[src/rtl/elevator_pkg.sv]
// Shared floor/target codes and sweep-direction state for the elevator blocks.
package elevator_pkg;

   // Floor codes as reported on EA
   localparam logic [1:0] FLOOR_A   = 2'b00;
   localparam logic [1:0] FLOOR_B   = 2'b01;
   localparam logic [1:0] FLOOR_C   = 2'b10;
   localparam logic [1:0] FLOOR_INV = 2'b11;

   // Target codes driven on {B1,B0}
   localparam logic [1:0] TGT_NONE = 2'b00;
   localparam logic [1:0] TGT_A    = 2'b01;
   localparam logic [1:0] TGT_B    = 2'b10;
   localparam logic [1:0] TGT_C    = 2'b11;

   typedef enum logic [1:0] {
      IDLE = 2'b00,
      UP   = 2'b01,
      DOWN = 2'b10
   } dir_state_t;

   // A valid floor code maps onto its target code by adding one
   function automatic logic [1:0] floor_to_tgt(input logic [1:0] floor);
      return floor + 2'd1;
   endfunction

endpackage

[src/rtl/call_debounce.sv]
// Button input conditioner: synchroniser, stability filter, and a one-cycle
// pulse when the accepted level goes from released to pressed.
module call_debounce #(
   parameter int SYNC_STAGES = 2,
   parameter int DEB_CYCLES  = 500000
) (
   input  logic clk,
   input  logic reset,
   input  logic raw_in,
   output logic rise
);

   localparam int CNT_W = $clog2(DEB_CYCLES + 1);
   localparam logic [CNT_W-1:0] CNT_LAST = CNT_W'(DEB_CYCLES - 1);

   logic [SYNC_STAGES-1:0] sync_q, sync_d;
   logic [CNT_W-1:0]       cnt_q, cnt_d;
   logic                   stable_q, stable_d;
   logic                   rise_q, rise_d;
   logic                   sync_out;

   assign sync_out = sync_q[SYNC_STAGES-1];
   assign rise     = rise_q;

   // Shift the raw button in; count consecutive samples that disagree with the accepted level
   always_comb begin
      sync_d    = sync_q << 1;
      sync_d[0] = raw_in;
      cnt_d     = '0;
      stable_d  = stable_q;
      rise_d    = 1'b0;
      if (sync_out != stable_q) begin
         if (cnt_q == CNT_LAST) begin
            stable_d = sync_out;
            rise_d   = sync_out;
         end else begin
            cnt_d = cnt_q + CNT_W'(1);
         end
      end
   end

   // State registers; reset forgets any half-filtered press
   always_ff @(posedge clk or negedge reset) begin
      if (!reset) begin
         sync_q   <= '0;
         cnt_q    <= '0;
         stable_q <= 1'b0;
         rise_q   <= 1'b0;
      end else begin
         sync_q   <= sync_d;
         cnt_q    <= cnt_d;
         stable_q <= stable_d;
         rise_q   <= rise_d;
      end
   end

endmodule

[src/rtl/call_queue.sv]
// Call memory for the elevator: debounced buttons latch pending floors and a
// direction-holding sweep picks the target floor presented on {B1,B0}.
module call_queue
   import elevator_pkg::*;
#(
   parameter int DEB_CYCLES  = 500000,
   parameter int SYNC_STAGES = 2
) (
   input  logic       clk,
   input  logic       reset,
   input  logic       A_e,
   input  logic       B_e,
   input  logic       C_e,
   input  logic       A_i,
   input  logic       B_i,
   input  logic       C_i,
   input  logic [1:0] EA,
   input  logic       door_closed,
   output logic       B1,
   output logic       B0,
   output logic [2:0] pending,
   output logic       dir_up
);

   logic [5:0] raw_btn;
   logic [5:0] btn_rise;
   logic [2:0] req;

   logic [2:0] pend_q, pend_d;
   dir_state_t state_q, state_d;
   logic [1:0] tgt_q, tgt_d;

   logic       ea_valid, above, below, here, tgt_pending;
   logic [1:0] near_up, near_dn, cand;

   // Hall buttons in the low half, car buttons in the high half, floor order A/B/C
   assign raw_btn = {C_i, B_i, A_i, C_e, B_e, A_e};

   genvar gi;
   generate
      for (gi = 0; gi < 6; gi++) begin : g_btn
         call_debounce #(
            .SYNC_STAGES(SYNC_STAGES),
            .DEB_CYCLES (DEB_CYCLES)
         ) u_deb (
            .clk   (clk),
            .reset (reset),
            .raw_in(raw_btn[gi]),
            .rise  (btn_rise[gi])
         );
      end
   endgenerate

   assign req = btn_rise[2:0] | btn_rise[5:3];

   // Pending-call update, sweep decision and target selection
   always_comb begin
      ea_valid = (EA != FLOOR_INV);

      // A floor being served (car there, door open) cannot be re-requested in the same cycle
      for (int f = 0; f < 3; f++) begin
         if (ea_valid && (EA == 2'(f)) && !door_closed) begin
            pend_d[f] = 1'b0;
         end else begin
            pend_d[f] = pend_q[f] | req[f];
         end
      end

      above   = ((EA == FLOOR_A) && (pend_q[1] || pend_q[2])) ||
                ((EA == FLOOR_B) && pend_q[2]);
      below   = ((EA == FLOOR_C) && (pend_q[0] || pend_q[1])) ||
                ((EA == FLOOR_B) && pend_q[0]);
      here    = ((EA == FLOOR_A) && pend_q[0]) ||
                ((EA == FLOOR_B) && pend_q[1]) ||
                ((EA == FLOOR_C) && pend_q[2]);
      near_up = ((EA == FLOOR_A) && pend_q[1]) ? TGT_B : TGT_C;
      near_dn = ((EA == FLOOR_C) && pend_q[1]) ? TGT_B : TGT_A;

      tgt_pending = ((tgt_q == TGT_A) && pend_q[0]) ||
                    ((tgt_q == TGT_B) && pend_q[1]) ||
                    ((tgt_q == TGT_C) && pend_q[2]);

      state_d = state_q;
      tgt_d   = tgt_q;
      cand    = TGT_NONE;

      // Floor code 11 means the car is between floors: freeze direction and target
      if (ea_valid) begin
         if (state_q == DOWN) begin
            state_d = below ? DOWN : (above ? UP : IDLE);
         end else begin
            state_d = above ? UP : (below ? DOWN : IDLE);
         end

         case (state_d)
            UP:      cand = near_up;
            DOWN:    cand = near_dn;
            default: cand = here ? floor_to_tgt(EA) : TGT_NONE;
         endcase

         // A call at the current floor with the door shut re-opens the door first
         if (here && door_closed) begin
            cand = floor_to_tgt(EA);
         end

         // While travelling towards a still-pending target, keep it
         if (!(door_closed && tgt_pending)) begin
            tgt_d = cand;
         end
      end
   end

   // Registered outputs; reset drops every call and clears the target at once
   always_ff @(posedge clk or negedge reset) begin
      if (!reset) begin
         pend_q  <= 3'b000;
         state_q <= IDLE;
         tgt_q   <= TGT_NONE;
      end else begin
         pend_q  <= pend_d;
         state_q <= state_d;
         tgt_q   <= tgt_d;
      end
   end

   assign {B1, B0} = tgt_q;
   assign pending  = pend_q;
   assign dir_up   = (state_q != DOWN);

endmodule
[config.mk]
export PLATFORM = asap7
export DESIGN_NAME = call_queue
export DESIGN_NICKNAME = d
export VERILOG_FILES = /design/src/rtl/elevator_pkg.sv /design/src/rtl/call_debounce.sv /design/src/rtl/call_queue.sv
export SDC_FILE = /design/constraint.sdc
export NUM_CORES = 1
export LEC_CHECK = 0
export BUFFER_PORTS_ARGS = -buffer_cell BUFx2_ASAP7_75t_R
export CORE_MARGIN = 1.2
export CORE_UTILIZATION = 50
export CORNER = WC
export DETAILED_ROUTE_END_ITERATION = 10
export PLACE_DENSITY = 0.64
export SLEW_MARGIN = 15
export SYNTH_ARGS = -nofsm -noshare
export SYNTH_HDL_FRONTEND = slang
export SYNTH_SLANG_ARGS = --single-unit
[constraint.sdc]
# times in ps, capacitances in fF
create_clock -name clk -period 720 [get_ports clk]
set_input_delay 72 -clock clk [delete_from_list [all_inputs] [get_ports clk]]
set_output_delay 72 -clock clk [all_outputs]
set_load 1 [all_outputs]
---- Word level (Yosys, flattened, before mapping) ----
Cells that the tools add are included.
word-level totals
  input port bits ......................... 11
  register bits after elaboration ......... 145
  logic and storage cells ................. 136
operators by class
  reductions and logical operators ........ 37
  muxes and demuxes ....................... 38
  add/sub/neg operators ................... 7
  bitwise gates (word level) .............. 5
  equal/unequal tests ..................... 22
operator list
  operator               number
  $mux 19                12
  $add 19x1->19 const B  6
  $eq 19x19->1 const B   6
  $logic_and 1x1->1      20
  $mux 1                 17
  $mux 2                 8
  $reduce_and 2->1       7
  $eq 2x2->1 const B     5
  $logic_or 1x1->1       8
  $eq 2x1->1 const B     3
  $ne 1x1->1             6
  $ne 2x2->1 const B     2
  $pmux 2 s2             1
  $or 1x1->1             3
  $or 3x3->3             1
  $add 2x1->2 const B    1
  $logic_not 2->1        1
  $logic_not 1->1        1
  $not 1->1              1

---- Depth between registers and ports, before layout ----
Gate-level depths: netlist (run 1).
  depth after elaboration ................. 10
  depth in mapped cells ................... 7

---- By module ----
From an unflattened synthesis (run 1), not the netlist that was laid out.
second synthesis, totals
  cell total of the unflattened synthesis .. 770
  area total of the unflattened synthesis .. 114.059 um^2
modules (own cells, without submodules)
  module                               cells an instance  area an instance (um^2)  instances  sequential area each (um^2)
  call_debounce at g_btn[1].u_deb ...  118                17.583                   5          8.719
  call_debounce at g_btn[0].u_deb      120                18.210                   1          8.719
  call_queue                           60                 7.932                    1          2.654

---- Worst setup path after synthesis (run 1) ----
No wires, ideal clock.
  kind .................................... flip-flop to flip-flop
  start point ............................. register g_btn[3].u_deb.cnt_q[0]
  end point ............................... register g_btn[3].u_deb.cnt_q[17]
  clock period less this slack ............ 529.4 ps
  path slack .............................. 190.6 ps
  cell stages (with the launch flop) ...... 8
  arrival ................................. 496.9 ps
  library setup time ...................... 32.5 ps
  buffers on the path ..................... 2
  path through ............................ DFFASRHQNx1 > OR5x1 > OR5x1 > BUFx3 > OR5x1 > OAI21x1 > OA211x2 > BUFx6f
between the ends
  word-level cells in the longest chain between the ends .. 3
  elaborated cells on any way between the ends .. 4
RTL lines
  item                                           line                                      text
  start, declared                                call_debounce.sv:17                       logic [CNT_W-1:0] cnt_q, cnt_d;
  start signal, assigned                         call_debounce.sv:51                       cnt_q <= cnt_d;
  $add 19x1->19 or $eq 19x19->1 (tied branches)  call_debounce.sv:37, call_debounce.sv:33
  $mux 19 (*)                                    call_debounce.sv:33                       if (cnt_q == CNT_LAST) begin
  $mux 19 (*)                                    call_debounce.sv:32                       if (sync_out != stable_q) begin
  net g_btn[3].u_deb.cnt_d[17]                   call_debounce.sv:17
Mark *: on every way through the listed nets, which the timed path passes. The rest lies on a longest branch.
A chain may end at the register's enable or synchronous reset.

---- Worst setup path in the final report (run 1) ----
  start point ............................. register g_btn[3].u_deb.cnt_q[0]
  end point ............................... register g_btn[3].u_deb.cnt_q[16]
The elaborated chain is that of the path after synthesis.

==> results of run 1 <==
how the worst min path moves through the flow:
stage                               end  cells past startpoint
2_1_floorplan   g_btn[0].u_deb.cnt_q[0]                      0
6_report       g_btn[0].u_deb.cnt_q[10]                      2
5_1_grt         g_btn[0].u_deb.cnt_q[8]                      2
3_3_place_gp   g_btn[1].u_deb.sync_q[1]                      1
4_1_cts        g_btn[3].u_deb.sync_q[0]                      3
3_5_place_dp   g_btn[1].u_deb.sync_q[1]                      1
logic make-up after synthesis:
family | share of synthesized area [%]
xor gates and xnor gates | 4.696
other | 0.04269
buffers and inverters | 3.515
AOI/OAI and AO/OA | 6.959
and+or+nand+nor | 31.14
DFF | 53.65
state kept, by name, indices dropped and copies added (netlist names):
name                  flops
g_btn.u_deb.cnt_q       114
g_btn.u_deb.rise          6
state_q                   2
tgt_q                     2
g_btn.u_deb.stable_q      6
g_btn.u_deb.sync_q       12
pending                   3
power by group:
group	leakage [uW]	total (uW)	internal, uW	switching [uW]
logic	0.762	22.7	7.97	14.0
clock network	0.104	179	112	66.9
registers	0.274	116	112	3.53
total	1.14	318	232	84.4
cell usage after synthesis, drive strengths merged (3+ instances only):
library cell / instances / area share, %
NAND2: 77 / 6.6
OAI21: 23 / 2.6
OR2: 28 / 2.4
INV: 52 / 2.2
XNOR2: 3 / 0.47
OA211: 4 / 0.46
DFFASRHQN: 145 / 54
AND2: 39 / 3.3
OR4: 24 / 2.4
NOR2: 11 / 0.94
AND3: 91 / 7.8
OR5: 13 / 1.5
AOI21: 6 / 0.68
AND4: 17 / 1.7
XOR2: 27 / 4.2
BUF: 17 / 1.3
OR3: 45 / 3.8
AO21: 3 / 0.26
OA21: 13 / 1.3
AO32: 3 / 0.34
AND5: 5 / 0.57
metrics by stage:
step	cell area [sq um]	worst slack (ps)
CTS	118.4	172.0
finish	118.5	170.4
global placement	111.8	182.1
global route	118.5	158.6
detailed placement	111.8	177.6
floorplan	108.8	190.6
layout by cell type (no fill, tap or decap), types with 2 or more instances in the layout:
master and n:
DFFASRHQNx1 145, NOR2x1 11, AND2x2 39, BUFx10 19, OA21x2 13, XNOR2x2 3, OA211x2 4, XOR2x2 27
AO32x1 3, OR2x2 28, AND4x1 17, BUFx2 38, AND3x1 91, OR3x1 45, OA31x2 2, AO21x1 3
OAI21x1 23, BUFx8 5, OR4x1 24, AO22x1 2, TIEHIx1 145, AOI21x1 6, NAND2x1 77, OR5x1 13
INVx1 52, AND5x1 5
metal layers:
metal | vias to the layer above | track usage (%) | wire (um)
M7 | - | 0 | 0
M6 | 0 | 0 | 0
M5 | 0 | 1.688 | 25
M2 | 3750 | 16.74 | 642
M3 | 246 | 14.86 | 837
M4 | 22 | 2.212 | 96
M1 | 2483 | - | -
cell type report:
type / instances / area [sq um]
fill: 1040 / 81.65
sequential: 145 / 54.97
multi-input combinational: 441 / 43.84
tie: 145 / 6.342
clock buffer: 28 / 5.074
tap: 104 / 3.033
timing repair buffer: 37 / 2.814
inverter: 52 / 2.274
clock inverter: 2 / 0.1604
worst max-delay path: cells and delay by family, from the launching register on:
family,cells,cell delay [ps]
AND/OR/NAND/NOR,4,343
XOR/XNOR,1,58
flip-flops,1,114
==> results.cfg, run 1 <==
[critical_path]
cpPeakStageDelay_ps = 114
endpoint = g_btn[3].u_deb.cnt_q[16]
rr_worst_depth = 5
cp_max_fo = 8
crit_type = flip-flop to flip-flop
crit_slowest_cell = DFFASRHQNx1
crit_start = g_btn[3].u_deb.cnt_q[0]
critical_path_arrival_ps = 638
worstPathCellList = OR5x1, OR5x1, OR5x1, XOR2x2, AND2x2
endpoint_kind = flip-flop
r2r_end = g_btn[3].u_deb.cnt_q[16]
r2r-start = g_btn[3].u_deb.cnt_q[0]
cpMostUsedCell = OR5x1
start_kind = flip-flop
r2r_setup_slack_ps = 170
worstPathRequired_ps = 808

[cells_and_area]
final_util_pct = 59.21
synthToLayoutAreaGrowth_pct = 15.67
fin_nets = 850
diodes = 0
final_cells = 954
drive_gt1_share_pct = 21.76

[clock_network]
cts_resized = 0
hold_buffers = 19
cts_made_buffers = 17
cts_tree = done
path_clk_slew_ps = 23
insertion_delay_ps = 124
root_buffer = BUFx4
cts_buffer_depth = 2
h-tree-depth = 4
cts.sinks = 145
postCtsSetupBuffers = 0

[yosys]
yosys_warnings = 1
synthFlopType = DFFASRHQNx1
syn-instance-count = 656
syn_avg_cell_area_sq_um = 0.1562
ys_ff_latch = 145
ys_seq_area_share_pct = 53.65
synth.cell_area_sq_um = 102.5
synthDistinctLibCells = 31
synth_async_sr_flop_share_pct = 100.0

[sta]
holdWs_ps = 3.792
setup_viol = 0
rsz0062_at_grt = false
hold_viol = 0
min_period_ps = 549.6
final-max-slew-violation-count = 0
slew_headroom_pct = 21.83
worst_slew_pin_slew_ps = 250.2
clock_skew_ps = 8.291
fin_crit_sh_pct = 76.33
max_freq_mhz = 1820
setup_tns_ps = 0

[floorplan]
die_area_sq_um = 279.4
start_util_pct = 51.19
die_width_um = 16.71
die_h_um = 16.71
core-area_sq_um = 200.2
rows = 52
io_pins = 17

[route]
drt-vias-per-instance = 6.814
detail_route.wl_per_cell_um = 1.679
wl_um = 1602
drcViolationCount = 0
final_antenna_net_count = 0
first_pass_iters = 4
via_count = 6501
drt_iter0_drc = 245

[grt]
grt.overflow.total = 0
grt_max_degree = 97
track_usage_pct = 7.257
first_global_vias = 6085
grt_pass1_wl_um = 2751

[run_status]
status = complete, no violations

[pwr]
power.leakage_uw = 1.141
p_per_area_mw_per_mm2 = 2684
ir_drop_v = 0.001283
finalPower_uw = 318.0

[placed_design]
io_buffers = 16
dp_cells = 904
post-dp-hpwl_um = 1090
place.gp.congestion = 0.5380

[min_path]
hp-class = input port to async pin

[job]
cap_violations = 0
No activity file was read; power rests on OpenSTA's default activity.
==> inputs of run 2 (changes only) <==
Settings changed: ABC_AREA from default to 1.
Clock period 720 ps to 510 ps, I/O delays scaled along.
==> run 2 against run 1 <==
Compared with the run above:
- flip-flop and latch count unchanged
- hold slack better by 3.2 ps
- global-route usage about the same
- combinational power up 55%
- count of clock-buffer cells in the layout fell by 10
- sequential power increased by 39%
- critical path type unchanged
==> results.cfg, run 2 <==
[run_status]
status = complete, no violations

[sta]
hold_viol = 0
slew_headroom_pct = 42.99
worst_slew_pin_slew_ps = 182.4
min_period_ps = 411.7
final-max-slew-violation-count = 0
worst_slack_ps = 98.28
setup_tns_ps = 0
max_freq_mhz = 2429
rsz0062_at_grt = false
setup_viol = 0
clock_skew_ps = 8.744
fin_crit_sh_pct = 80.73

[grt]
grt_pass1_wl_um = 3162
track_usage_pct = 7.295
grt.overflow.total = 0
grt_max_degree = 76
first_global_vias = 6976

[yosys]
syn-instance-count = 848
yosys_warnings = 1
ys_seq_area_share_pct = 45.98
synthDistinctLibCells = 34
syn_avg_cell_area_sq_um = 0.1410
synth_async_sr_flop_share_pct = 100.0
yosysMostFrequentCell = DFFASRHQNx1
ys_ff_latch = 145
synth.cell_area_sq_um = 119.5
synthTopCellsByArea = DFFASRHQNx1 (46%), NAND2x1 (6.7%), NOR2x1 (6.2%)
synth_area_leader_cell = DFFASRHQNx1
synthFlopType = DFFASRHQNx1
yosysTopAreaCellShare_pct = 45.98
yosys-top-cells-count = DFFASRHQNx1 (145), INVx1 (128), NAND2x1 (92)

[cells_and_area]
largest_reg_flops = 114
synthToLayoutAreaGrowth_pct = 15.16
fin_nets = 1067
diodes = 0
final_cell_mix = DFFASRHQNx1 (145), TIEHIx1 (145), INVx1 (128)
drive_gt1_share_pct = 19.29
regMostFlops = g_btn.u_deb.cnt_q
top_regs = g_btn.u_deb.cnt_q x114, g_btn.u_deb.sync_q x12

[floorplan]
die_area_sq_um = 319.1
die_width_um = 17.86
die_h_um = 17.86
io_pins = 17
core-area_sq_um = 232.7
rows = 56
start_util_pct = 51.37

[clock_network]
cts.sinks = 145
cts_buffer_depth = 2
insertion_delay_ps = 125
path_clk_slew_ps = 23
postCtsSetupBuffers = 0
h-tree-depth = 4
cts_tree = done
root_buffer = BUFx4
hold_buffers = 26
cts_made_buffers = 17

[pwr]
p_per_area_mw_per_mm2 = 3162
ir_drop_v = 0.001621
power.leakage_uw = 1.291

[route]
detail_route.wl_per_cell_um = 1.564
drt_iter0_drc = 173
m4WireLength_um = 99
drt-vias-per-instance = 6.403
wl_um = 1846
final_antenna_net_count = 0
top_layer = M5
via_count = 7556
drcViolationCount = 0
m2Wirelength_um = 814
first_pass_iters = 3
wl_m3_um = 905

[placed_design]
dp_slack_ps = 101.9
io_buffers = 16
place.gp.congestion = 0.5315
post-dp-hpwl_um = 1342

[critical_path]
worstPathCellList = NOR2x1, NAND3x2, NOR3x1, NAND2x1, XNOR2x2, NOR2x1
crit_slowest_cell = DFFASRHQNx1
start_kind = flip-flop
endpoint_kind = flip-flop
cp_max_fo = 6
critical_path_arrival_ps = 503
crit_type = flip-flop to flip-flop
critical-path-top-delay-family = simple AND/OR/NAND/NOR gates
worstPathRequired_ps = 601
cpMostUsedCell = NOR2x1
crit_buf_inv = 0
cpPeakStageDelay_ps = 115

[min_path]
hp-class = input port to flip-flop

[job]
cap_violations = 0
## run 2: through the flow
stage	utilization, %	hold slack, ps	cells	area (sq um)	total power (uW)
after floorplan	-	22.75	992	125.8	187.2
after global placement	55.94	57.82	1117	130.2	196.4
after detailed placement	55.94	57.90	1117	130.2	196.6
after CTS	58.97	0.2804	1174	137.2	438.7
after global routing	59.16	8.085	1180	137.7	450.2
final	59.16	6.982	1180	137.7	435.4
## run 2: report_power, final
group / total [uW] / switching [uW] / internal [uW]
sequential: 161 / 3.80 / 157
clock: 239 / 113 / 126
combinational: 35.2 / 23.2 / 11.1
total: 435 / 140 / 294
## run 2: area by class of cell
| type | count | area (sq um) |
|---|---|---|
| multi-input combinational | 556 | 57.69 |
| inverter | 139 | 6.240 |
| tie | 145 | 6.342 |
| fill | 1246 | 95.03 |
| timing repair buffer | 52 | 4.097 |
| tap | 112 | 3.266 |
| sequential | 145 | 54.97 |
| clock inverter | 13 | 1.487 |
| clock buffer | 18 | 3.572 |
## run 2: kinds of logic (layout without fill, tap and decap cells)
group / after synthesis / after routing / synth area share (%)
and+or+nand+nor: 421 / 421 / 35.20
buffers and inverters: 146 / 222 / 5.720
DFF: 145 / 145 / 45.98
AOI/OAI and AO/OA: 118 / 118 / 10.77
xor gates and xnor gates: 17 / 17 / 2.293
other: 1 / 145 / 0.03659
## run 2: worst paths after layout
check                                               from                       end  slack [ps]  cells past startpoint
worst max-delay path             g_btn[2].u_deb.cnt_q[5]  g_btn[2].u_deb.cnt_q[16]          98                      6
worst min-delay path                         door_closed                pending[2]           7                      4
worst max register to register   g_btn[2].u_deb.cnt_q[5]  g_btn[2].u_deb.cnt_q[16]          98                      6
worst min register to register  g_btn[0].u_deb.sync_q[0]  g_btn[0].u_deb.sync_q[1]          68                      1
max in group asynchronous                          reset   g_btn[3].u_deb.cnt_q[8]         393                      5
min in group asynchronous                          reset   g_btn[2].u_deb.cnt_q[0]          24                      5
## run 2: metal layers
layer	track usage [%]	vias to the layer above
M4	1.687	20
M1	-	3002
M2	18.10	4285
M3	14.43	249
M5	1.595	0
M7	0	-
M6	0	0
## run 2: worst reg2reg max path, stage delays in order (launching register included)
cell and delay [ps]:
DFFASRHQNx1 115, NOR2x1 46, NAND3x2 55, NOR3x1 52, NAND2x1 37, XNOR2x2 61, NOR2x1 15
